Note: the PDK is modified. The flow below ran on ASAP7 with modified .lib files, in which the cells' delays, pin capacitances and power were randomly rescaled. The results are therefore not those of the original ASAP7. The other PDK files (.lef, .gds, wire RC) are unchanged.

File: src/rtl/md_pkg.sv
// Shared encodings for the HI/LO multiply/divide block: op codes, divide FSM states
// and the default operand width / divide step count.
package md_pkg;

    localparam int MD_WIDTH     = 32;
    localparam int MD_DIV_STEPS = MD_WIDTH;

    typedef enum logic [2:0] {
        MD_MULT  = 3'd0,
        MD_MULTU = 3'd1,
        MD_DIV   = 3'd2,
        MD_DIVU  = 3'd3,
        MD_MTHI  = 3'd4,
        MD_MTLO  = 3'd5
    } md_op_e;

    typedef enum logic [1:0] {
        S_IDLE = 2'd0,
        S_RUN  = 2'd1,
        S_FIX  = 2'd2
    } md_state_e;

endpackage

File: src/rtl/div_core.sv
// Iterative unsigned restoring divider: one quotient bit per clock, WIDTH steps after start.
// done is high during the cycle whose closing edge performs the final step.
module div_core
    import md_pkg::*;
#(
    parameter int WIDTH = MD_WIDTH
) (
    input  logic             clk,
    input  logic             reset,
    input  logic             start,
    input  logic [WIDTH-1:0] dividend,
    input  logic [WIDTH-1:0] divisor,
    output logic [WIDTH-1:0] quotient,
    output logic [WIDTH-1:0] remainder,
    output logic             done
);

    localparam int CNT_W = $clog2(WIDTH);

    logic [WIDTH-1:0] rem_q, rem_d;
    logic [WIDTH-1:0] quo_q, quo_d;
    logic [WIDTH-1:0] dvs_q, dvs_d;
    logic [CNT_W-1:0] cnt_q, cnt_d;
    logic             run_q, run_d;
    logic [WIDTH:0]   shifted;
    logic [WIDTH-1:0] trial;

    always_comb begin
        rem_d   = rem_q;
        quo_d   = quo_q;
        dvs_d   = dvs_q;
        cnt_d   = cnt_q;
        run_d   = run_q;
        shifted = {rem_q, quo_q[WIDTH-1]};
        // The difference always fits WIDTH bits whenever the subtract is taken.
        trial   = shifted[WIDTH-1:0] - dvs_q;
        if (start) begin
            rem_d = '0;
            quo_d = dividend;
            dvs_d = divisor;
            cnt_d = CNT_W'(WIDTH - 1);
            run_d = 1'b1;
        end else if (run_q) begin
            if (shifted >= {1'b0, dvs_q}) begin
                rem_d = trial;
                quo_d = {quo_q[WIDTH-2:0], 1'b1};
            end else begin
                rem_d = shifted[WIDTH-1:0];
                quo_d = {quo_q[WIDTH-2:0], 1'b0};
            end
            if (cnt_q == '0) begin
                run_d = 1'b0;
            end else begin
                cnt_d = cnt_q - CNT_W'(1);
            end
        end
    end

    always_ff @(posedge clk) begin
        if (reset) begin
            rem_q <= '0;
            quo_q <= '0;
            dvs_q <= '0;
            cnt_q <= '0;
            run_q <= 1'b0;
        end else begin
            rem_q <= rem_d;
            quo_q <= quo_d;
            dvs_q <= dvs_d;
            cnt_q <= cnt_d;
            run_q <= run_d;
        end
    end

    assign quotient  = quo_q;
    assign remainder = rem_q;
    assign done      = run_q && (cnt_q == '0);

endmodule

File: src/rtl/hilo_unit.sv
// HI/LO register block: captures multiplier products, services MTHI/MTLO and sequences
// signed/unsigned divides through div_core with a sign fix-up cycle before write-back.
module hilo_unit
    import md_pkg::*;
#(
    parameter int WIDTH = MD_WIDTH
) (
    input  logic               clk,
    input  logic               reset,
    input  logic               op_valid,
    input  logic [2:0]         op,
    input  logic [WIDTH-1:0]   rs_val,
    input  logic [WIDTH-1:0]   rt_val,
    input  logic [2*WIDTH-1:0] mul_prod,
    output logic               op_ready,
    output logic               busy,
    output logic [WIDTH-1:0]   hi,
    output logic [WIDTH-1:0]   lo
);

    md_state_e        state_q, state_d;
    logic [WIDTH-1:0] hi_q, hi_d;
    logic [WIDTH-1:0] lo_q, lo_d;
    logic [WIDTH-1:0] rs_q, rs_d;
    logic             quo_neg_q, quo_neg_d;
    logic             rem_neg_q, rem_neg_d;
    logic             div0_q, div0_d;

    logic             accept;
    logic             div_start;
    logic [WIDTH-1:0] dvd_mag;
    logic [WIDTH-1:0] dvs_mag;
    logic [WIDTH-1:0] quotient;
    logic [WIDTH-1:0] remainder;
    logic             div_done;

    div_core #(.WIDTH(WIDTH)) u_div_core (
        .clk       (clk),
        .reset     (reset),
        .start     (div_start),
        .dividend  (dvd_mag),
        .divisor   (dvs_mag),
        .quotient  (quotient),
        .remainder (remainder),
        .done      (div_done)
    );

    assign busy     = (state_q != S_IDLE);
    assign op_ready = ~busy;
    assign accept   = op_valid && op_ready;

    always_comb begin
        state_d   = state_q;
        hi_d      = hi_q;
        lo_d      = lo_q;
        rs_d      = rs_q;
        quo_neg_d = quo_neg_q;
        rem_neg_d = rem_neg_q;
        div0_d    = div0_q;
        div_start = 1'b0;
        dvd_mag   = rs_val;
        dvs_mag   = rt_val;

        case (state_q)
            S_IDLE: begin
                if (accept) begin
                    case (op)
                        MD_MULT, MD_MULTU: {hi_d, lo_d} = mul_prod;
                        MD_MTHI:           hi_d = rs_val;
                        MD_MTLO:           lo_d = rs_val;
                        MD_DIV, MD_DIVU: begin
                            // Negating 0x80..0 yields 0x80..0, which is the correct unsigned magnitude.
                            if (op == MD_DIV) begin
                                dvd_mag   = rs_val[WIDTH-1] ? -rs_val : rs_val;
                                dvs_mag   = rt_val[WIDTH-1] ? -rt_val : rt_val;
                                quo_neg_d = rs_val[WIDTH-1] ^ rt_val[WIDTH-1];
                                rem_neg_d = rs_val[WIDTH-1];
                            end else begin
                                quo_neg_d = 1'b0;
                                rem_neg_d = 1'b0;
                            end
                            rs_d      = rs_val;
                            div0_d    = (rt_val == '0);
                            div_start = 1'b1;
                            state_d   = S_RUN;
                        end
                        default: ;
                    endcase
                end
            end
            S_RUN: begin
                if (div_done) begin
                    state_d = S_FIX;
                end
            end
            S_FIX: begin
                if (div0_q) begin
                    lo_d = '1;
                    hi_d = rs_q;
                end else begin
                    lo_d = quo_neg_q ? -quotient : quotient;
                    hi_d = rem_neg_q ? -remainder : remainder;
                end
                state_d = S_IDLE;
            end
            default: state_d = S_IDLE;
        endcase
    end

    always_ff @(posedge clk) begin
        if (reset) begin
            state_q   <= S_IDLE;
            hi_q      <= '0;
            lo_q      <= '0;
            rs_q      <= '0;
            quo_neg_q <= 1'b0;
            rem_neg_q <= 1'b0;
            div0_q    <= 1'b0;
        end else begin
            state_q   <= state_d;
            hi_q      <= hi_d;
            lo_q      <= lo_d;
            rs_q      <= rs_d;
            quo_neg_q <= quo_neg_d;
            rem_neg_q <= rem_neg_d;
            div0_q    <= div0_d;
        end
    end

    assign hi = hi_q;
    assign lo = lo_q;

endmodule

File: config.mk
export PLATFORM = asap7
export DESIGN_NAME = hilo_unit
export DESIGN_NICKNAME = d
export VERILOG_FILES = /design/src/rtl/md_pkg.sv /design/src/rtl/div_core.sv /design/src/rtl/hilo_unit.sv
export SDC_FILE = /design/constraint.sdc
export NUM_CORES = 1
export LEC_CHECK = 0
export ABC_CLOCK_PERIOD_IN_PS = 670
export BC_NLDM_LIB_FILES = /design/modified/asap7sc7p5t_AO_RVT_FF_nldm_211120.lib /design/modified/asap7sc7p5t_INVBUF_RVT_FF_nldm_220122.lib /design/modified/asap7sc7p5t_OA_RVT_FF_nldm_211120.lib /design/modified/asap7sc7p5t_SIMPLE_RVT_FF_nldm_211120.lib /design/modified/asap7sc7p5t_SEQ_RVT_FF_nldm_220123.lib
export BUFFER_PORTS_ARGS = -buffer_cell BUFx2_ASAP7_75t_R
export CELL_PAD_IN_SITES_DETAIL_PLACEMENT = 1
export CELL_PAD_IN_SITES_GLOBAL_PLACEMENT = 2
export CORE_MARGIN = 1
export CORE_UTILIZATION = 40
export CORNER = BC
export CTS_CLUSTER_SIZE = 20
export DETAILED_ROUTE_END_ITERATION = 8
export PLACE_DENSITY = 0.87
export SLEW_MARGIN = 10
export SYNTH_ARGS = -nofsm -noshare
export SYNTH_HDL_FRONTEND = slang
export SYNTH_HIERARCHICAL = 1
export SYNTH_MINIMUM_KEEP_SIZE = 0
export SYNTH_SLANG_ARGS = --single-unit
File: constraint.sdc
# times in ps, capacitances in fF
create_clock -name clk -period 670 [get_ports clk]
set_input_delay 100.5 -clock clk [delete_from_list [all_inputs] [get_ports clk]]
set_output_delay 100.5 -clock clk [all_outputs]
set_load 1 [all_outputs]
File: asap7_excerpts/config.mk
# From asap7/config.mk (excerpt)
# A value set with ?= is a default, which the design's own settings replace.
export DONT_USE_CELLS          = *x1p*_ASAP7* *xp*_ASAP7*
export DONT_USE_CELLS          += SDF* ICG*
export MIN_ROUTING_LAYER       ?= M2
export MIN_CLK_ROUTING_LAYER   ?= M4
export MAX_ROUTING_LAYER       ?= M7
File: asap7_excerpts/tech.lef
# From asap7/lef/asap7_tech_1x_201209.lef (excerpt)
LAYER M1
  TYPE ROUTING ;
  DIRECTION VERTICAL ;
  PITCH 0.036 ;
  WIDTH 0.018 ;
END M1
LAYER M2
  TYPE ROUTING ;
  DIRECTION HORIZONTAL ;
  WIDTH 0.018 ;
  PITCH 0.045 0.036 ;
END M2
LAYER M3
  TYPE ROUTING ;
  DIRECTION VERTICAL ;
  PITCH 0.036 ;
  WIDTH 0.018 ;
END M3
LAYER M4
  TYPE ROUTING ;
  DIRECTION HORIZONTAL ;
  PITCH 0.048 ;
  WIDTH 0.024 ;
END M4
LAYER M5
  TYPE ROUTING ;
  DIRECTION VERTICAL ;
  PITCH 0.048 ;
  WIDTH 0.024 ;
END M5
LAYER M6
  TYPE ROUTING ;
  DIRECTION HORIZONTAL ;
  PITCH 0.064 ;
  WIDTH 0.032 ;
END M6
LAYER M7
  TYPE ROUTING ;
  DIRECTION VERTICAL ;
  PITCH 0.064 ;
  WIDTH 0.032 ;
  TYPE ROUTING ;
  DIRECTION VERTICAL ;
END M7
# From asap7/lef/asap7sc7p5t_28_R_1x_220121a.lef (excerpt)
SITE asap7sc7p5t
  CLASS CORE ;
  SIZE 0.054 BY 0.270 ;
END asap7sc7p5t
File: asap7_excerpts/setRC.tcl
# From asap7/setRC.tcl (excerpt)
# Resistance in kohm and capacitance in fF, per um of wire. Final timing uses extracted values instead.
set_layer_rc -layer M2 -resistance 4.62311E-02 -capacitance 1.84542E-01
set_layer_rc -layer M3 -resistance 3.63251E-02 -capacitance 1.53955E-01
set_layer_rc -layer M4 -resistance 2.03083E-02 -capacitance 1.89434E-01
set_layer_rc -layer M5 -resistance 1.93005E-02 -capacitance 1.71593E-01
set_layer_rc -layer M6 -resistance 1.18619E-02 -capacitance 1.76146E-01
set_layer_rc -layer M7 -resistance 1.25311E-02 -capacitance 1.47030E-01
set_wire_rc -signal -resistance 3.23151E-02 -capacitance 1.73323E-01
set_wire_rc -clock -resistance 5.13971E-02 -capacitance 1.44549E-01
File: asap7_excerpts/modified/cells.lib
/* Modified .lib (not the original ASAP7 values) */
/* Excerpt of the modified library that the flow read. Cells: for some kinds of gate, the type with
   the most instances after synthesis of run 1. It also covers part of the worst setup path after
   synthesis of run 1. Delay tables are given for some arcs of that path, cut to the rows and
   columns near its slews and loads. Further tables are examples, with their first few index points
   only. Units and nominal conditions, the same in each file, are given once. Other cells,
   attributes and tables are omitted. */
/* /design/modified/asap7sc7p5t_AO_RVT_FF_nldm_211120.lib (modified) */
library (asap7sc7p5t_AO_RVT_FF_nldm_211120) {
  delay_model : table_lookup;
  capacitive_load_unit (1,ff);
  leakage_power_unit : "1pW";
  time_unit : "1ps";
  voltage_unit : "1V";
  nom_voltage : 0.77;
  lu_table_template (delay_template_7x7_x1) {
    variable_1 : input_net_transition;
    variable_2 : total_output_net_capacitance;
  }
  cell (AO21x1_ASAP7_75t_R) {
    area : 0.08748;
    leakage_power () {
      value : 123.023;
    }
    pin (Y) {
      direction : output;
      function : "(A1 * A2) + (B)";
      timing () {
        related_pin : "A2";
        timing_sense : positive_unate;
        timing_type : combinational;
        cell_rise (delay_template_7x7_x1) {
          index_1 ("5, 10");
          index_2 ("0.72, 1.44");
          values ( \
            "9.9124, 11.7287", \
            "11.0184, 12.8322" \
          );
        }
      }
    }
    pin (A1) {
      direction : input;
      capacitance : 0.626208;
    }
    pin (A2) {
      direction : input;
      capacitance : 0.640515;
    }
    pin (B) {
      direction : input;
      capacitance : 0.640808;
    }
  }
}
/* /design/modified/asap7sc7p5t_INVBUF_RVT_FF_nldm_220122.lib (modified) */
library (asap7sc7p5t_INVBUF_RVT_FF_nldm_211120) {
  lu_table_template (delay_template_7x7_x1) {
    variable_1 : input_net_transition;
    variable_2 : total_output_net_capacitance;
  }
  cell (BUFx2_ASAP7_75t_R) {
    area : 0.0729;
    leakage_power () {
      value : 123.51;
    }
    pin (Y) {
      direction : output;
      function : "A";
    }
    pin (A) {
      direction : input;
      capacitance : 0.392389;
    }
  }
  cell (BUFx3_ASAP7_75t_R) {
    area : 0.08748;
    pin (Y) {
      direction : output;
      function : "A";
      timing () {
        related_pin : "A";
        timing_sense : positive_unate;
        timing_type : combinational;
        cell_fall (delay_template_7x7_x1) {
          index_1 ("5, 10, 20");
          index_2 ("2.88, 5.76, 11.52");
          values ( \
            "16.2671, 19.4725, 25.1338", \
            "18.1729, 21.3703, 27.0338", \
            "21.8079, 25.0113, 30.6899" \
          );
        }
      }
    }
    pin (A) {
      direction : input;
      capacitance : 0.471589;
    }
  }
  cell (INVx1_ASAP7_75t_R) {
    area : 0.04374;
    leakage_power () {
      value : 28.7023;
    }
    pin (Y) {
      direction : output;
      function : "!A";
      timing () {
        related_pin : "A";
        timing_sense : negative_unate;
        timing_type : combinational;
        cell_rise (delay_template_7x7_x1) {
          index_1 ("5, 10, 20");
          index_2 ("0.72, 1.44, 2.88");
          values ( \
            "3.91253, 5.40021, 8.31334", \
            "5.02593, 6.66703, 9.56703", \
            "6.60162, 8.7815, 12.2165" \
          );
        }
      }
    }
    pin (A) {
      direction : input;
      capacitance : 0.69739;
    }
  }
}
/* /design/modified/asap7sc7p5t_OA_RVT_FF_nldm_211120.lib (modified) */
library (asap7sc7p5t_OA_RVT_FF_nldm_211120) {
  lu_table_template (delay_template_7x7_x1) {
    variable_1 : input_net_transition;
    variable_2 : total_output_net_capacitance;
  }
  power_lut_template (power_template_7x7_x1) {
    variable_1 : input_transition_time;
    variable_2 : total_output_net_capacitance;
  }
  cell (OA211x2_ASAP7_75t_R) {
    area : 0.11664;
    leakage_power () {
      value : 151.621;
    }
    pin (Y) {
      direction : output;
      function : "(A1 * B * C) + (A2 * B * C)";
      timing () {
        related_pin : "A1";
        timing_sense : positive_unate;
        timing_type : combinational;
        cell_rise (delay_template_7x7_x1) {
          index_1 ("5, 10");
          index_2 ("1.44, 2.88");
          values ( \
            "19.1654, 22.0211", \
            "20.5709, 23.3318" \
          );
        }
      }
      internal_power () {
        related_pin : "C";
        when : "(!A1 * A2 * B)";
        rise_power (power_template_7x7_x1) {
          index_1 ("5, 10");
          index_2 ("1.44, 2.88");
          values ( \
            "0.266058, 0.273013", \
            "0.263591, 0.270311" \
          );
        }
      }
    }
    pin (A1) {
      direction : input;
      capacitance : 0.449168;
    }
    pin (A2) {
      direction : input;
      capacitance : 0.473448;
    }
    pin (B) {
      direction : input;
      capacitance : 0.362724;
    }
    pin (C) {
      direction : input;
      capacitance : 0.371227;
    }
  }
}
/* /design/modified/asap7sc7p5t_SIMPLE_RVT_FF_nldm_211120.lib (modified) */
library (asap7sc7p5t_SIMPLE_RVT_FF_nldm_250407) {
  lu_table_template (delay_template_7x7) {
    variable_1 : input_net_transition;
    variable_2 : total_output_net_capacitance;
  }
  power_lut_template (power_template_7x7) {
    variable_1 : input_transition_time;
    variable_2 : total_output_net_capacitance;
  }
  cell (AND2x2_ASAP7_75t_R) {
    area : 0.08748;
    cell_leakage_power : 68.5421;
    leakage_power () {
      value : 68.5421;
    }
    pin (Y) {
      direction : output;
      function : "(A * B)";
      timing () {
        related_pin : "B";
        timing_sense : positive_unate;
        timing_type : combinational;
        cell_rise (delay_template_7x7) {
          index_1 ("5, 10");
          index_2 ("1.44, 2.88");
          values ( \
            "11.351, 13.3099", \
            "12.4858, 14.4362" \
          );
        }
      }
    }
    pin (A) {
      direction : input;
      capacitance : 0.571182;
    }
    pin (B) {
      direction : input;
      capacitance : 0.582781;
    }
  }
  cell (MAJx2_ASAP7_75t_R) {
    area : 0.13122;
    cell_leakage_power : 105.906;
    leakage_power () {
      value : 105.906;
    }
    pin (Y) {
      direction : output;
      function : "(A * B) + (A * C) + (B * C)";
      timing () {
        related_pin : "A";
        timing_sense : positive_unate;
        timing_type : combinational;
        cell_rise (delay_template_7x7) {
          index_1 ("5, 10");
          index_2 ("1.44, 2.88");
          values ( \
            "13.5641, 15.6626", \
            "14.743, 16.8383" \
          );
        }
      }
    }
    pin (A) {
      direction : input;
      capacitance : 0.633685;
    }
    pin (B) {
      direction : input;
      capacitance : 1.20067;
    }
    pin (C) {
      direction : input;
      capacitance : 1.03398;
    }
  }
  cell (NAND2x1_ASAP7_75t_R) {
    area : 0.08748;
    cell_leakage_power : 83.9762;
    leakage_power () {
      value : 83.9762;
    }
    pin (Y) {
      direction : output;
      function : "(!A) + (!B)";
      timing () {
        related_pin : "B";
        timing_sense : negative_unate;
        timing_type : combinational;
        cell_rise (delay_template_7x7) {
          index_1 ("20, 40, 80");
          index_2 ("0.72, 1.44, 2.88");
          values ( \
            "12.2564, 15.6648, 21.0631", \
            "16.2622, 20.7278, 27.8147", \
            "22.2645, 28.1444, 37.4347" \
          );
        }
      }
      internal_power () {
        related_pin : "B";
        rise_power (power_template_7x7) {
          index_1 ("5, 10");
          index_2 ("0.72, 1.44");
          values ( \
            "0.33669, 0.368111", \
            "0.307081, 0.334342" \
          );
        }
      }
    }
    pin (A) {
      direction : input;
      capacitance : 0.927923;
    }
    pin (B) {
      direction : input;
      capacitance : 0.929273;
    }
  }
  cell (NOR2x1_ASAP7_75t_R) {
    area : 0.08748;
    cell_leakage_power : 51.3776;
    leakage_power () {
      value : 51.3776;
    }
    pin (Y) {
      direction : output;
      function : "(!A * !B)";
      timing () {
        related_pin : "A";
        timing_sense : negative_unate;
        timing_type : combinational;
        cell_rise (delay_template_7x7) {
          index_1 ("5, 10");
          index_2 ("0.72, 1.44");
          values ( \
            "9.67885, 12.3736", \
            "11.4174, 14.1981" \
          );
        }
      }
    }
    pin (A) {
      direction : input;
      capacitance : 0.893341;
    }
    pin (B) {
      direction : input;
      capacitance : 0.905436;
    }
  }
  cell (OR3x1_ASAP7_75t_R) {
    area : 0.08748;
    cell_leakage_power : 75.719;
    leakage_power () {
      value : 75.719;
    }
    pin (Y) {
      direction : output;
      function : "(A) + (B) + (C)";
    }
    pin (A) {
      direction : input;
      capacitance : 0.509882;
    }
    pin (B) {
      direction : input;
      capacitance : 0.478286;
    }
    pin (C) {
      direction : input;
      capacitance : 0.504089;
    }
  }
  cell (OR5x1_ASAP7_75t_R) {
    area : 0.11664;
    pin (Y) {
      direction : output;
      function : "(A) + (B) + (C) + (D) + (E)";
      timing () {
        related_pin : "C";
        timing_sense : positive_unate;
        timing_type : combinational;
        cell_fall (delay_template_7x7) {
          index_1 ("10, 20, 40, 80");
          index_2 ("0.72, 1.44, 2.88");
          values ( \
            "43.5649, 48.0779, 55.3933", \
            "46.1132, 50.6224, 57.9344", \
            "50.7515, 55.338, 62.7024", \
            "57.7535, 62.4466, 70.0669" \
          );
        }
      }
    }
    pin (A) {
      direction : input;
      capacitance : 0.442525;
    }
    pin (B) {
      direction : input;
      capacitance : 0.407533;
    }
    pin (C) {
      direction : input;
      capacitance : 0.40597;
    }
    pin (D) {
      direction : input;
      capacitance : 0.406286;
    }
    pin (E) {
      direction : input;
      capacitance : 0.438086;
    }
  }
  cell (XNOR2x2_ASAP7_75t_R) {
    area : 0.16038;
    cell_leakage_power : 200.675;
    leakage_power () {
      value : 200.675;
    }
    pin (Y) {
      direction : output;
      function : "(A * B) + (!A * !B)";
      timing () {
        related_pin : "B";
        timing_sense : non_unate;
        timing_type : combinational;
        cell_rise (delay_template_7x7) {
          index_1 ("10, 20");
          index_2 ("1.44, 2.88");
          values ( \
            "20.6606, 22.8134", \
            "23.1632, 25.3146" \
          );
        }
      }
    }
    pin (A) {
      direction : input;
      capacitance : 0.757568;
    }
    pin (B) {
      direction : input;
      capacitance : 0.710038;
    }
  }
}
/* /design/modified/asap7sc7p5t_SEQ_RVT_FF_nldm_220123.lib (modified) */
library (asap7sc7p5t_SEQ_RVT_FF_nldm_220123) {
  lu_table_template (delay_template_7x7) {
    variable_1 : input_net_transition;
    variable_2 : total_output_net_capacitance;
  }
  power_lut_template (passive_power_template_7x1) {
    variable_1 : input_transition_time;
  }
  cell (DFFHQNx1_ASAP7_75t_R) {
    area : 0.2916;
    leakage_power () {
      value : 106.996;
    }
    pin (QN) {
      direction : output;
      function : "IQN";
      timing () {
        related_pin : "CLK";
        timing_sense : non_unate;
        timing_type : rising_edge;
        cell_rise (delay_template_7x7) {
          index_1 ("5, 10, 20");
          index_2 ("0.72, 1.44");
          values ( \
            "34.7675, 38.1988", \
            "36.3876, 39.7779", \
            "39.0285, 42.4618" \
          );
        }
      }
    }
    pin (CLK) {
      direction : input;
      capacitance : 0.365407;
      internal_power () {
        when : "(!D * !QN)";
        fall_power (passive_power_template_7x1) {
          index_1 ("5, 10, 20");
          values ( \
            "0.897824, 0.890577, 0.884126" \
          );
        }
      }
    }
    pin (D) {
      direction : input;
      capacitance : 0.434945;
    }
    ff (IQN,IQNN) {
      clocked_on : "CLK";
      next_state : "!D";
    }
  }
}
Results with the modified .lib:
# --- After elaboration in Yosys (flattened, before gate mapping) ---
# Cells that the tools add are included.
totals:
  out_inout_bits: 66
  word_cells: 90
  reg_bits: 203
  inputBits: 134
classes:
  n_eq_ne: 13
  magnitude_cmp: 1
  bitwise: 2
  reduce_logical: 17
  muxes: 39
  addsub: 6
ops:
  columns: ["cell", "n"]
  rows:
  - ["2-to-1 mux 32 bit", 19]
  - ["one-hot mux 32 bit (2 select lines)", 4]
  - ["negator 32 bit", 4]
  - ["greater-or-equal comparator 33 x 32 -> 1 bit", 1]
  - ["zero test 32 bit", 1]
  - ["subtractor 32 bit", 1]
  - ["2-to-1 mux 5 bit", 3]
  - ["AND reduction 3 bit", 4]
  - ["2-to-1 mux 1 bit", 9]
  - ["== test 3 x 2 -> 1 bit, second input constant", 2]
  - ["== test 3 bit, second input constant", 2]
  - ["2-to-1 mux 2 bit", 3]
  - ["!= test 2 bit, second input constant", 3]
  - ["!= test 3 x 1 -> 1 bit, second input constant", 2]
  - ["nonzero test 2 bit", 3]
  - ["OR reduction 2 bit", 3]
  - ["zero test 5 bit", 1]
  - ["subtractor 5 x 1 -> 5 bit, second input constant", 1]
  - ["one-hot mux 2 bit (2 select lines)", 1]
  - ["== test 3 x 1 -> 1 bit, second input constant", 1]
  - ["zero test 3 bit", 1]
  - ["== test 2 x 1 -> 1 bit, second input constant", 1]
  - ["== test 2 bit, second input constant", 1]
  - ["logical AND 1 bit", 2]
  - ["5 further kinds", 5]

# --- Longest topological paths before layout ---
# Gate-level depths: netlist of run 1.
logic_depth:
  ltp_word: 7
  mapped_depth: 12
  mapped_depth_nobuf: 11

# --- Modules after synthesis ---
# The synthesis of run 1 kept the hierarchy.
modules_own_cells:
  columns: ["module", "instances", "cells_per_inst", "area_per_inst_um2", "seq_area_each_um2"]
  rows:
  - ["hilo_unit", 1, 1172, 135.434, 29.452]
  - ["div_core", 1, 1004, 119.206, 29.743]

# --- Worst setup path after synthesis of run 1 ---
# No wires, ideal clock.
synth_path:
  kind: "input-to-reg"
  start: "in rs_val[3]"
  end: "reg u_div_core.quo_q[30] (netlist: u_div_core/quotient[30])"
  n_path_buf: 2
  setup_slack_ps: 254.1
  arrival_time_ps: 400.6
  path_stages: 10
  cell_sequence: "BUFx6f OR5x1 OR5x1 BUFx3 OR5x1 OR5x1 NAND2x1 XNOR2x2 AO21x1 AND2x2"
synth_via:
  elab_chain_len: 7
synth_rtl:
  columns: ["element", "line_no", "rtl"]
  rows:
  - ["start, declared", "hilo_unit.sv:12", "input logic [WIDTH-1:0] rs_val,"]
  - ["negator 32 bit", "hilo_unit.sv:74", "dvd_mag = rs_val[WIDTH-1] ? -rs_val : rs_val;"]
  - ["2-to-1 mux 32 bit", "hilo_unit.sv:74", null]
  - ["2-to-1 mux 32 bit", "hilo_unit.sv:73", "if (op == MD_DIV) begin"]
  - ["2-to-1 mux 32 bit", "hilo_unit.sv:67", "case (op)"]
  - ["2-to-1 mux 32 bit", "hilo_unit.sv:66", "if (accept) begin"]
  - ["2-to-1 mux 32 bit", "hilo_unit.sv:64", "case (state_q)"]
  - ["net dvd_mag[30]", "hilo_unit.sv:31", "logic [WIDTH-1:0] dvd_mag;"]
  - ["2-to-1 mux 32 bit", "div_core.sv:37", "if (start) begin"]
  - ["end signal, assigned", "div_core.sv:68", "quo_q <= quo_d;"]
  - ["end, declared", "div_core.sv:21", "logic [WIDTH-1:0] quo_q, quo_d;"]
# The timed path passes the listed nets, and every way through them passes these cells.
# A chain may end at the register's enable or synchronous reset.

# --- Final worst setup path of run 1 ---
layout_path:
  start: "in op[1]"
  end: "reg u_div_core.dvs_q[12]"
layout_via:
  elab_chain_len: 5
  elab_cells_between_ends: 10
  classes_between: "2 x eq/ne; 7 x mux; 1 x reduce/logical"
layout_rtl:
  columns: ["element", "line_no", "rtl"]
  rows:
  - ["start, declared", "hilo_unit.sv:11", "input logic [2:0] op,"]
  - ["== test 3 x 2 -> 1 bit", "hilo_unit.sv:67", null]
  - ["OR reduction 2 bit (*)", "hilo_unit.sv:67", null]
  - ["2-to-1 mux 1 bit (*)", "hilo_unit.sv:67", null]
  - ["2-to-1 mux 1 bit (*)", "hilo_unit.sv:66", null]
  - ["2-to-1 mux 1 bit (*)", "hilo_unit.sv:64", null]
  - ["net div_start", "hilo_unit.sv:30", "logic div_start;"]
  - ["end signal, assigned", "div_core.sv:69", "dvs_q <= dvs_d;"]
  - ["end, declared", "div_core.sv:22", "logic [WIDTH-1:0] dvs_q, dvs_d;"]
# The timed path passes the listed nets; every way through them passes the cells marked *.

# --- Cells and area after synthesis of run 1, for the excerpt's cell types ---
synth_cell_usage:
  columns: ["cell_type", "n", "total_area_um2"]
  rows:
  - ["BUFx2", 224, 16.330]
  - ["NAND2x1", 217, 18.983]
  - ["DFFHQNx1", 203, 59.195]
  - ["OA211x2", 176, 20.529]
  - ["INVx1", 167, 7.305]
  - ["AND2x2", 157, 13.734]
  - ["AO21x1", 147, 12.860]
  - ["XNOR2x2", 103, 16.519]
  - ["OR3x1", 98, 8.573]
  - ["NOR2x1", 29, 2.537]
  - ["BUFx3", 27, 2.362]
  - ["OR5x1", 19, 2.216]
  - ["MAJx2", 6, 0.787]
  - ["types not in the excerpt (32)", 603, 72.710]
  - ["all cells", 2176, 254.640]

# --- Worst setup path after synthesis of run 1, arc by arc ---
# No wires, ideal clock.
synth_launch:
  kind: "input-to-reg"
  input_arrival_ps: 100.5
synth_arcs:
  columns: ["cell_type", "pins", "edges", "input_slew_ps", "load_cap_fF", "cell_delay_ps"]
  rows:
  - ["BUFx6f", "A -> Y", "fall -> fall", 0.0, 4.09, 12.6]
  - ["OR5x1", "D -> Y", "fall -> fall", 8.0, 1.81, 51.3]
  - ["OR5x1", "E -> Y", "fall -> fall", 24.4, 0.47, 47.2]
  - ["BUFx3", "A -> Y", "fall -> fall", 14.2, 3.79, 20.7]
  - ["OR5x1", "D -> Y", "fall -> fall", 11.5, 3.00, 58.0]
  - ["OR5x1", "C -> Y", "fall -> fall", 32.9, 1.82, 55.6]
  - ["NAND2x1", "B -> Y", "fall -> rise", 24.9, 0.71, 13.2]
  - ["XNOR2x2", "B -> Y", "rise -> rise", 18.0, 0.64, 21.5]
  - ["AO21x1", "A2 -> Y", "rise -> rise", 6.4, 0.58, 9.9]
  - ["AND2x2", "B -> Y", "rise -> rise", 5.9, 0.43, 10.2]
synth_path_end:
  arrival_time_ps: 400.6
  required_ps: 654.7
  setup_slack_ps: 254.1

Results with the modified .lib:
==> summary.md, run 1 <==
| Metric | Value |
|---|---|
| CP max stage cell | AND3x1 |
| MaxCap Viol Count | 0 |
| CP Capture Type | register |
| Min-Delay Path Depth | 1 |
| Largest family of logic cells by synthesized area | compound AO/OA/AOI/OAI gates |
| Post-CTS Setup Bufs | 0 |
| Core area | 632 um^2 |
| Setup_tns | 0 ps |
| Worst-case reg-to-reg path depth | 8 |
| Crit Path Category | in -> reg |
| HPWL after DPL | 5270 um |
| Share of the yosys chip area belonging to registers | 23.2% |
| GRT Residual Overflow | 0 |
| Port Buf Inserts | 199 |
| Area fraction in compound gates after synthesis | 28.7% |
| Hold/Removal Path Class | reg -> reg |
| Static leakage | 218 nW |
| Register share of total power | 34.5% |
| Most frequent CP cell | INVx1 |
| Detailed Route WL | 7030 um |
| Routed len/inst | 2.95 um |
| Slowest cell delay on critical path | 64 ps |
| H-tree depth | 1 |
| Run status | finished clean |
| Required time of the critical path | 731 ps |
| Syn Area/Cell | 0.117 um^2 |
| Adder-cell area share of the yosys netlist | 0.389% |
| Largest area contributor in the netlist | DFFHQNx1 |
| Hold path start | lo[7]$_SDFFE_PP0P_ |
| Tcrit/Tclk final | 57.8% |
| Num rows | 93 |
| FMAX | 2.58 GHz |
| Slew Limit Fails | 0 |
| CTS Hold Bufs | 0 |
| GP Congestion | 0.587 |
| Distinct cells, synth | 45 |
| Post-layout util | 41.6% |
| Nets@finish | 2274 |
| Vias | 19774 |
| Top-count cell post-synth | BUFx2 |
| Starting Density | 40.3% |
| Worst Tran Pin Value | 266 ps |
| Final Non-Filler Cells | 2382 |
| Largest net degree at the start of global routing | 70 |
| Most used DFF post-synth | DFFHQNx1 |
| Area share of the leading cell type in the synthesized netlist | 23.2% |
| Die area | 741 um^2 |
| Clock Skews | 5.51 ps |
| FF-to-FF End | u_div_core/dvs_q[12]$_SDFFE_PP0P_ |
| Root buffer cell | BUFx8 |
| Post-Syn Area | 255 um^2 |
| Int Pwr | 1.43 mW |
| Fill count | 3998 |
| First-pass GRT wire length | 10300 um |
| DR vias/cell | 8.30 |
| Clk sinks | 203 |
| Die W | 27.2 um |
| I/O pins | 200 |
| DRC | 0 |
| Yosys reg bits | 203 |
| TritonCTS Buffers | 16 |
| CTS tree | built |
| Final Hold Vio Count | 0 |
| Crit path cell chain | BUFx2 > INVx1 > OR4x2 > INVx1 > BUFx3 > AND3x1 > OA21x2 > XOR2x2 > OA211x2 |
| GRT Util Overall | 11.0% |
| Die Y | 27.2 um |
| Post-DRT Antenna Nets | 0 |
| Clock Tree Buf Depth | 3 |
| Switching power | 0.416 mW |
| Router iterations before antenna repair | 4 |
| Share of layout cells above drive strength 1 | 46.0% |
| Final Total Pwr | 1.84 mW |
| Synth warnings | 33 |
| Worst r2r src | state_q[0]$_SDFFE_PP0P_ |
| Worst slew margin | 16.9% |
| Worst R2R Setup Slack | 287 ps |
| Cts repair resizes | 0 |
| Post-synthesis simple-gate area fraction | 25.3% |
| Dominant cells by area after synthesis | DFFHQNx1 23%, OA211x2 8.1%, NAND2x1 7.5% |
| Synthesized instance count | 2176 |
| Startpoint Class | input pin |
| Iter 0 DRT Violations | 459 |
| Clk network pwr share | 31.8% |
| Worst path top cell family by delay | buffers and inverters |
| Vias in the first global route | 17913 |
| Crit path DAT | 449 ps |
| Maximum vdd drop | 0.00248 V |
| Syn Nets | 2311 |
| # setup viols final | 0 |
| Crit path buf inv count | 4 |
| Post-synth top cells | 224 x BUFx2, 217 x NAND2x1, 203 x DFFHQNx1, 176 x OA211x2, 167 x INVx1 |
| Ys async rst share | 0% |
| CP Max Fanout | 33 |
| Area delta synth->final | 3.25% |
| Hold endpoint | lo[7]$_SDFFE_PP0P_ |
| Cells after DPL | 2352 |
| CTS clock-pin slew for the worst setup and hold paths | 11 ps |
| Sw Share | 22.6% |
| RSZ-0062 raised after global routing | no |
| Min Tclk post-route | 387 ps |
| Clk Latency, worst-skew pair | 73 ps |
| P per Cell Area | 7010 nW/um^2 |
| Antenna diodes | 0 |
| Combinational share of power | 33.7% |
| Xor and xnor area share after synthesis | 11.1% |
## stage by stage
stage	hold WS (ps)	setup WS [ps]	area [um^2]
finish	34.7	283	263
floorplan	33.5	254	255
global route	35.9	273	263
CTS	35.0	293	262
detailed placement	34.6	212	256
global placement	34.3	215	256
## cells in the final DEF (no fill, tap or decap), drive strengths merged, types with 7 or more instances in the layout
| master | n |
|---|---|
| INV | 178 |
| NOR2 | 29 |
| AOI211 | 7 |
| XNOR2 | 112 |
| BUF | 236 |
| AND3 | 44 |
| DFFHQN | 203 |
| OR4 | 48 |
| AO21 | 148 |
| AND2 | 159 |
| OA211 | 176 |
| AOI21 | 27 |
| AND4 | 21 |
| XOR2 | 63 |
| OR5 | 19 |
| OA21 | 156 |
| AO32 | 11 |
| NOR3 | 7 |
| OA31 | 19 |
| NAND3 | 7 |
| OR3 | 98 |
| OAI21 | 49 |
| AO221 | 22 |
| AO22 | 11 |
| OR2 | 51 |
| NAND2 | 217 |
## state kept, by name, indices dropped and copies added, names as in the netlist
| signal | flops |
|---|---|
| rs_q | 32 |
| div0_q | 1 |
| hi | 32 |
| lo | 32 |
| state_q | 2 |
| u_div_core/cnt_q | 5 |
| u_div_core/quotient | 32 |
| rem_neg_q | 1 |
| u_div_core/dvs_q | 32 |
| u_div_core/remainder | 32 |
| u_div_core/run_q | 1 |
| quo_neg_q | 1 |
## layout make-up
type	instances	area (um^2)	share of cell area, %
well taps	233	6.79	2.58
inverters	175	7.77	2.96
repair buffers	211	16.1	6.12
clock buffers	25	5.89	2.24
clock inverters	3	0.175	0.0665
multi-input cells	1532	167	63.5
flip-flops and latches	203	59.2	22.5
## worst max-delay path by stage
stage                       startpoint                                    to  slack (ps)  cells past startpoint
2_1_floorplan                rs_val[3]  u_div_core/quotient[30]$_SDFFE_PP0P_         254                     10
3_3_place_gp                 rs_val[3]  u_div_core/quotient[30]$_SDFFE_PP0P_         215                      9
3_5_place_dp                 rs_val[3]  u_div_core/quotient[24]$_SDFFE_PP0P_         212                      9
4_1_cts                      rs_val[3]  u_div_core/quotient[30]$_SDFFE_PP0P_         293                      9
5_1_grt        state_q[0]$_SDFFE_PP0P_     u_div_core/dvs_q[12]$_SDFFE_PP0P_         273                      8
6_report                         op[1]     u_div_core/dvs_q[12]$_SDFFE_PP0P_         283                      9
## power groups by stage
| stage | Sequential (mW) | Combinational, mW | Clock [mW] |
|---|---|---|---|
| after floorplan | 0.642 | 0.568 | 0 |
| after global placement | 0.652 | 0.609 | 0 |
| after detailed placement | 0.653 | 0.615 | 0 |
| after CTS | 0.636 | 0.617 | 0.589 |
| after global routing | 0.637 | 0.642 | 0.602 |
| final | 0.636 | 0.622 | 0.585 |
## cells by family after synthesis
group           count (synthesis)
compound gates                645
fa+ha+maj                       7
xor+xnor                      175
buf+inv                       441
flops                         203
simple gates                  705
## per-layer routing
metal | vias to the layer above | track usage, % | wire length [um]
M2 | 11243 | 27.8 | 2990
M4 | 120 | 2.04 | 590
M7 | - | 0 | 0
M6 | 0 | 0 | 3
M5 | 2 | 1.66 | 159
M1 | 7324 | - | -
M3 | 1085 | 21.8 | 3290
Note: power is estimated with default switching activity, not from simulation.
==> run 2, diff against run 1 <==
--- a/config.mk
+++ b/config.mk
@@ -5,17 +5,18 @@
 export SDC_FILE = /design/constraint.sdc
 export NUM_CORES = 1
 export LEC_CHECK = 0
-export ABC_CLOCK_PERIOD_IN_PS = 670
+export ABC_AREA = 1
+export ABC_CLOCK_PERIOD_IN_PS = 385
 export BC_NLDM_LIB_FILES = /design/modified/asap7sc7p5t_AO_RVT_FF_nldm_211120.lib /design/modified/asap7sc7p5t_INVBUF_RVT_FF_nldm_220122.lib /design/modified/asap7sc7p5t_OA_RVT_FF_nldm_211120.lib /design/modified/asap7sc7p5t_SIMPLE_RVT_FF_nldm_211120.lib /design/modified/asap7sc7p5t_SEQ_RVT_FF_nldm_220123.lib
 export BUFFER_PORTS_ARGS = -buffer_cell BUFx2_ASAP7_75t_R
 export CELL_PAD_IN_SITES_DETAIL_PLACEMENT = 1
 export CELL_PAD_IN_SITES_GLOBAL_PLACEMENT = 2
 export CORE_MARGIN = 1
-export CORE_UTILIZATION = 40
+export CORE_UTILIZATION = 38
 export CORNER = BC
 export CTS_CLUSTER_SIZE = 20
 export DETAILED_ROUTE_END_ITERATION = 8
-export PLACE_DENSITY = 0.87
+export PLACE_DENSITY = 0.84
 export SLEW_MARGIN = 10
 export SYNTH_ARGS = -nofsm -noshare
 export SYNTH_HDL_FRONTEND = slang
==> constraint.sdc (replaced) <==
# times in ps, capacitances in fF
create_clock -name clk -period 385 [get_ports clk]
set_input_delay 57.75 -clock clk [delete_from_list [all_inputs] [get_ports clk]]
set_output_delay 57.75 -clock clk [all_outputs]
set_load 1 [all_outputs]
Results with the modified .lib:
==> summary.md, run 2 <==
| Metric | Value |
|---|---|
| Synthesized instance count | 2267 (+4.2%) |
| CTS tree | built |
| Clock Skews | 4.77 ps (-0.747 ps) |
| Vias in the first global route | 18470 (+3.1%) |
| Largest area contributor in the netlist | DFFHQNx1 |
| DR vias/cell | 7.59 (-8.5%) |
| Synth warnings | 33 (unchanged) |
| Clock Tree Buf Depth | 3 (unchanged) |
| Router iterations before antenna repair | 4 (unchanged) |
| TritonCTS Buffers | 16 (unchanged) |
| First-pass GRT wire length | 11000 um (+6.6%) |
| Die Y | 28.0 um (+2.8%) |
| Largest net degree at the start of global routing | 53 (-24%) |
| CTS clock-pin slew for the worst setup and hold paths | 13 ps (+3 ps) |
| Post-Syn Area | 257 um^2 (+0.92%) |
| Crit Path Category | reg -> reg |
| Root buffer cell | BUFx8 |
| Area share of the leading cell type in the synthesized netlist | 23.0% (-0.21 points) |
| Clk sinks | 203 (unchanged) |
| Die area | 784 um^2 (+5.8%) |
| # setup viols final | 0 (unchanged) |
| Crit path DAT | 314 ps (-134 ps) |
| Num rows | 96 (+3.2%) |
| Placed cell areas | 268 um^2 (+4.5%) |
| Share of the yosys chip area belonging to registers | 23.0% (-0.21 points) |
| MaxCap Viol Count | 0 (unchanged) |
| GRT Residual Overflow | 0 (unchanged) |
| Post-synth top cells | 317 x INVx1, 312 x AO21x1, 267 x AOI21x1, 203 x AND2x2, 203 x DFFHQNx1 |
| Run status | finished clean |
| H-tree depth | 1 (unchanged) |
| Nets@finish | 2485 (+9.3%) |
| Ys async rst share | 0% (unchanged) |
| Maximum vdd drop | 0.00713 V (+190%) |
| RSZ-0062 raised after global routing | no |
| P per Cell Area | 12600 nW/um^2 (+80%) |
| Leading cell types in the layout, fill and taps excluded | 316 x INVx1, 312 x AO21x1, 267 x AOI21x1 |
| Clk Latency, worst-skew pair | 72 ps (about the same) |
| Syn Nets | 2402 (+3.9%) |
| Post-CTS Setup Bufs | 0 (unchanged) |
| Most used DFF post-synth | DFFHQNx1 |
| Die W | 28.0 um (+2.8%) |
| Fin area | 274 um^2 (+4.3%) |
| HPWL after DPL | 5990 um (+14%) |
| Yosys reg bits | 203 (unchanged) |
| FMAX | 3.93 GHz |
| I/O pins | 200 (unchanged) |
| Core area | 673 um^2 (+6.5%) |
| CP Max Fanout | 22 (-33%) |
| Static leakage | 203 nW (-6.8%) |
| CTS Hold Bufs | 0 (unchanged) |
| Final Hold Vio Count | 0 (unchanged) |
| Syn Area/Cell | 0.113 um^2 (-3.1%) |
| Tcrit/Tclk final | 66.0% |
| GRT Util Overall | 11.1% (+0.11 points) |
| Required time of the critical path | 445 ps (-286 ps) |
| Port Buf Inserts | 199 (unchanged) |
| Top-count cell post-synth | INVx1 |
| Distinct cells, synth | 41 (-8.9%) |
| Worst Tran Pin Value | 206 ps (-59.7 ps) |
| Share of layout cells above drive strength 1 | 31.1% (-15 points) |
| Post-DRT Antenna Nets | 0 (unchanged) |
| Final Total Pwr | 3.46 mW (+88%) |
| Hold/Removal Path Class | in -> reg |
| Area delta synth->final | 6.67% |
| Most common cell after layout, fill and taps aside | INVx1 |
| Antenna diodes | 0 (unchanged) |
| Setup_tns | 0 ps (unchanged) |
| Cts repair resizes | 0 (unchanged) |
| Startpoint Class | register |
| Fill count | 4440 (+11%) |
| Detailed Route WL | 7440 um (+5.8%) |
| Dominant cells by area after synthesis | DFFHQNx1 23%, AOI21x1 12%, AO21x1 11% |
| Iter 0 DRT Violations | 261 (-43%) |
| DRC | 0 (unchanged) |
| Slew Limit Fails | 0 (unchanged) |
| Vias | 19750 (-0.12%) |
| Starting Density | 38.2% (-2.1 points) |
| GP Congestion | 0.616 (+5.0%) |
| Min Tclk post-route | 254 ps |
| Routed len/inst | 2.86 um (-3.1%) |
| Post-layout util | 40.7% (-0.89 points) |
| Worst slew margin | 35.6% (+19 points) |
| CP Capture Type | register |
| Hold slack final | 5.31 ps (-29.4 ps) |
run 2: changes by cell type in the layout (fill, tap and decap cells not counted), moves of 73 or more:
cell,delta
AO21x1,+165
AOI21x1,+240
INVx1,+149
NAND2x1,-138
NOR2x1,+102
OA211x2,-144
OA21x2,-73
OR3x1,-98
run 2: routing by layer:
| layer | wire, um | vias to the layer above | share of wire, % | global-route usage [%] |
|---|---|---|---|---|
| M7 | 0 | - | 0 | 0 |
| M3 | 3680 | 899 | 49 | 23.1 |
| M5 | 163 | 0 | 2.2 | 1.68 |
| M4 | 490 | 114 | 6.6 | 1.94 |
| M2 | 3110 | 11131 | 42 | 26.9 |
| M6 | 0 | 0 | 0 | 0 |
| M1 | - | 7606 | - | - |
run 2: cells by family (layout without fill, tap and decap cells):
family,Yosys count,count (layout),share of synthesized area (%)
xor gates and xnor gates,142,142,8.99
DFF,203,203,23.0
adders and majority gates,2,2,0.130
and+or+nand+nor,565,565,19.8
AOI/OAI and AO/OA,862,862,37.0
buffers and inverters,493,586,11.0
run 2: final timing paths:
path / startpoint / endpoint / slack, ps / cells after the start
worst max register to register: u_div_core/dvs_q[11]$_SDFFE_PP0P_ / u_div_core/remainder[21]$_SDFFE_PP0P_ / 131 / 11
worst min register to register: rs_q[6]$_SDFFE_PP0P_ / rs_q[6]$_SDFFE_PP0P_ / 34 / 1
worst min-delay path: reset / u_div_core/run_q$_SDFF_PP0_ / 5 / 2
worst max-delay path: u_div_core/dvs_q[11]$_SDFFE_PP0P_ / u_div_core/remainder[21]$_SDFFE_PP0P_ / 131 / 11
run 2: stage by stage:
stage,instances,setup WS [ps]
global placement,2573,106
finish,2601,131
floorplan,2267,114
global route,2601,124
CTS,2601,138
detailed placement,2573,101
run 2: where the power goes:
group / internal (mW) / switching (mW) / leakage [nW]
Combinational: 0.674 / 0.590 / 171
Clock: 0.817 / 0.258 / 8.75
Sequential: 1.07 / 0.0477 / 23.5
Total: 2.56 / 0.896 / 203
run 2: worst max-delay path: stages (launching register included):
cell and delay, ps:
DFFHQNx1 51, XNOR2x1 25, AND2x2 17, AND2x2 13, AND2x2 12, NAND2x1 15
OAI21x1 10, AOI21x1 10, BUFx3 35, AND3x1 23, AOI21x1 6, AOI21x1 7
run 2: final cells by class:
class	count	area (um^2)	share of cell area (%)
multi-input combinational	1571	170	61.8
tap	241	7.03	2.56
inverter	332	14.8	5.41
clock inverter	5	0.365	0.133
sequential	203	59.2	21.6
clock buffer	23	6.11	2.23
timing repair buffer	226	17.0	6.22
==> run 3, diff against run 2 <==
--- a/config.mk
+++ b/config.mk
@@ -6,17 +6,17 @@
 export NUM_CORES = 1
 export LEC_CHECK = 0
 export ABC_AREA = 1
-export ABC_CLOCK_PERIOD_IN_PS = 385
+export ABC_CLOCK_PERIOD_IN_PS = 210
 export BC_NLDM_LIB_FILES = /design/modified/asap7sc7p5t_AO_RVT_FF_nldm_211120.lib /design/modified/asap7sc7p5t_INVBUF_RVT_FF_nldm_220122.lib /design/modified/asap7sc7p5t_OA_RVT_FF_nldm_211120.lib /design/modified/asap7sc7p5t_SIMPLE_RVT_FF_nldm_211120.lib /design/modified/asap7sc7p5t_SEQ_RVT_FF_nldm_220123.lib
 export BUFFER_PORTS_ARGS = -buffer_cell BUFx2_ASAP7_75t_R
 export CELL_PAD_IN_SITES_DETAIL_PLACEMENT = 1
 export CELL_PAD_IN_SITES_GLOBAL_PLACEMENT = 2
 export CORE_MARGIN = 1
-export CORE_UTILIZATION = 38
+export CORE_UTILIZATION = 35
 export CORNER = BC
 export CTS_CLUSTER_SIZE = 20
 export DETAILED_ROUTE_END_ITERATION = 8
-export PLACE_DENSITY = 0.84
+export PLACE_DENSITY = 0.82
 export SLEW_MARGIN = 10
 export SYNTH_ARGS = -nofsm -noshare
 export SYNTH_HDL_FRONTEND = slang
==> constraint.sdc (replaced) <==
# times in ps, capacitances in fF
create_clock -name clk -period 210 [get_ports clk]
set_input_delay 31.5 -clock clk [delete_from_list [all_inputs] [get_ports clk]]
set_output_delay 31.5 -clock clk [all_outputs]
set_load 1 [all_outputs]
Results with the modified .lib:
==> summary.md, run 3 (same netlist as run 2, synthesis figures left out) <==
| Metric | Value |
|---|---|
| Required time of the critical path | 273 ps (-172 ps) |
| Port Buf Inserts | 199 (unchanged) |
| Iter 0 DRT Violations | 283 (+8.4%) |
| Die area | 847 um^2 (+8.0%) |
| M2 global-route usage | 24.6% (-2.3 points) |
| First-pass GRT wire length | 12100 um (+10%) |
| Leading cell types in the layout, fill and taps excluded | 325 x BUFx2, 316 x INVx1, 311 x AO21x1 |
| Clock Skews | 6.26 ps (+1.50 ps) |
| M4 usage | 1.58% (-0.36 points) |
| Fin area | 317 um^2 (+16%) |
| Crit Path Category | reg -> reg |
| GP Congestion | 0.634 (+2.9%) |
| Final Hold Vio Count | 0 (unchanged) |
| CP Max Fanout | 11 (-50%) |
| Crit path DAT | 282 ps (-33 ps) |
| Detailed Route WL | 8160 um (+9.6%) |
| Die W | 29.1 um (+3.9%) |
| Nets@finish | 2939 (+18%) |
| Clock Tree Buf Depth | 3 (unchanged) |
| CTS clock-pin slew for the worst setup and hold paths | 13 ps (about the same) |
| Most common cell after layout, fill and taps aside | BUFx2 |
| GRT Util Overall | 11.2% (+0.14 points) |
| Share of layout cells above drive strength 1 | 42.7% (+12 points) |
| Vias in the first global route | 21123 (+14%) |
| Clk Latency, worst-skew pair | 74 ps (+2 ps) |
| Post-DRT Antenna Nets | 0 (unchanged) |
| Hold/Removal Path Class | in -> reg |
| FMAX | 4.57 GHz (+16%) |
| Setup_tns | -92.1 ps (-92.1 ps) |
| Root buffer cell | BUFx8 |
| Largest net degree at the start of global routing | 46 (-13%) |
| Antenna diodes | 0 (unchanged) |
| Tcrit/Tclk final | 104% (+38 points) |
| Area delta synth->final | 23.3% |
| DRC | 0 (unchanged) |
| # setup viols final | 27 (+27) |
| Min Tclk post-route | 219 ps (-35.5 ps) |
| M3 global-route usage | 26.1% (+3.0 points) |
| Worst slew margin | 65.0% (+29 points) |
| CP Capture Type | register |
| Failing checks | setup timing |
| Run status | finished with violations |
| Startpoint Class | register |
| DR vias/cell | 7.08 (-6.8%) |
| Slew Limit Fails | 0 (unchanged) |
| P per Cell Area | 22300 nW/um^2 (+77%) |
| Num rows | 100 (+4.2%) |
| Fill count | 4959 (+12%) |
| Routed len/inst | 2.66 um (-6.9%) |
| Die Y | 29.1 um (+3.9%) |
| Worst setup margin | -8.65 ps (-139 ps) |
| Starting Density | 35.2% (-3.0 points) |
| HPWL after DPL | 6630 um (+11%) |
| TritonCTS Buffers | 17 (+1) |
| Router iterations before antenna repair | 4 (unchanged) |
| Worst Tran Pin Value | 112 ps (-94.1 ps) |
| CTS tree | built |
| Core area | 730 um^2 (+8.5%) |
| I/O pins | 200 (unchanged) |
| MaxCap Viol Count | 0 (unchanged) |
| GRT Residual Overflow | 0 (unchanged) |
| Clk sinks | 203 (unchanged) |
| Placed cell areas | 298 um^2 (+11%) |
| Static leakage | 270 nW (+33%) |
| Maximum vdd drop | 0.00970 V (+36%) |
| RSZ-0062 raised after global routing | yes |
| Vias | 21681 (+9.8%) |
| Hold path start | rs_val[21] |
| H-tree depth | 1 (unchanged) |
| Worst r2r src | u_div_core/remainder[2]$_SDFFE_PP0P_ |
| Setup crit start | u_div_core/remainder[2]$_SDFFE_PP0P_ |
| GRT Max-Usage Layer | M3 |
[run 3: area by class of cell]
| type | count | area [um^2] | share of cell area, % |
|---|---|---|---|
| Clock buffer | 22 | 5.63 | 1.78 |
| Clock inverter | 5 | 0.350 | 0.110 |
| Inverter | 332 | 14.9 | 4.69 |
| Multi-Input combinational cell | 1571 | 171 | 53.8 |
| Sequential cell | 203 | 59.2 | 18.7 |
| Tap cell | 251 | 7.32 | 2.31 |
| Timing Repair Buffer | 678 | 58.8 | 18.6 |
| Timing Repair inverter | 1 | 0.0875 | 0.0276 |
[run 3: per-stage QoR]
stage,hold slack [ps],setup WS (ps),std cells,util (%),power [mW]
floorplan,25.0,-0.260,2267,-,4.21
global placement,33.6,-2.35,2890,40.8,5.01
detailed placement,34.4,-5.92,2890,40.8,5.04
CTS,0.0474,-0.504,3048,43.0,6.97
global route,0.410,-13.8,3063,43.4,7.24
finish,2.58,-8.65,3063,43.4,7.08
[run 3: final timing paths]
check,endpoint,slack (ps),depth (start not counted)
worst max-delay path,u_div_core/remainder[9]$_SDFFE_PP0P_,-9,11
worst min-delay path,rs_q[21]$_SDFFE_PP0P_,3,5
worst max register to register,u_div_core/remainder[9]$_SDFFE_PP0P_,-9,11
worst min register to register,rs_q[8]$_SDFFE_PP0P_,35,1
[run 3: timing repair]
action                                  4_1_cts  5_1_grt
hold endpoints to repair                    126        1
setup buffers                                 8       10
endpoints found under the setup margin       19       59
resized for setup                             5       34
hold buffers                                123        1
pin swaps                                     8       17
cloned                                        0        4
[run 3: power breakdown]
part	internal, mW	switching [mW]	total (mW)
combinational	1.98	1.21	3.18
clock	1.37	0.482	1.86
sequential	1.97	0.0727	2.04
total	5.32	1.76	7.08
[run 3: worst max-delay path, cell delays in order, from the launching register on]
cell and delay, ps:
DFFHQNx1 44, XNOR2x2 30, AND2x2 14, AND2x2 11
AND2x2 11, NAND2x1 11, OAI21x1 8, AOI21x1 14
BUFx4f 28, AND3x1 19, AOI21x1 6, AOI21x1 7
[run 3: per-layer routing]
layer	part of all wire, %	routed length (um)
M6	0	0
M3	54	4420
M5	2.1	175
M4	5.8	476
M7	0	0
M2	38	3080
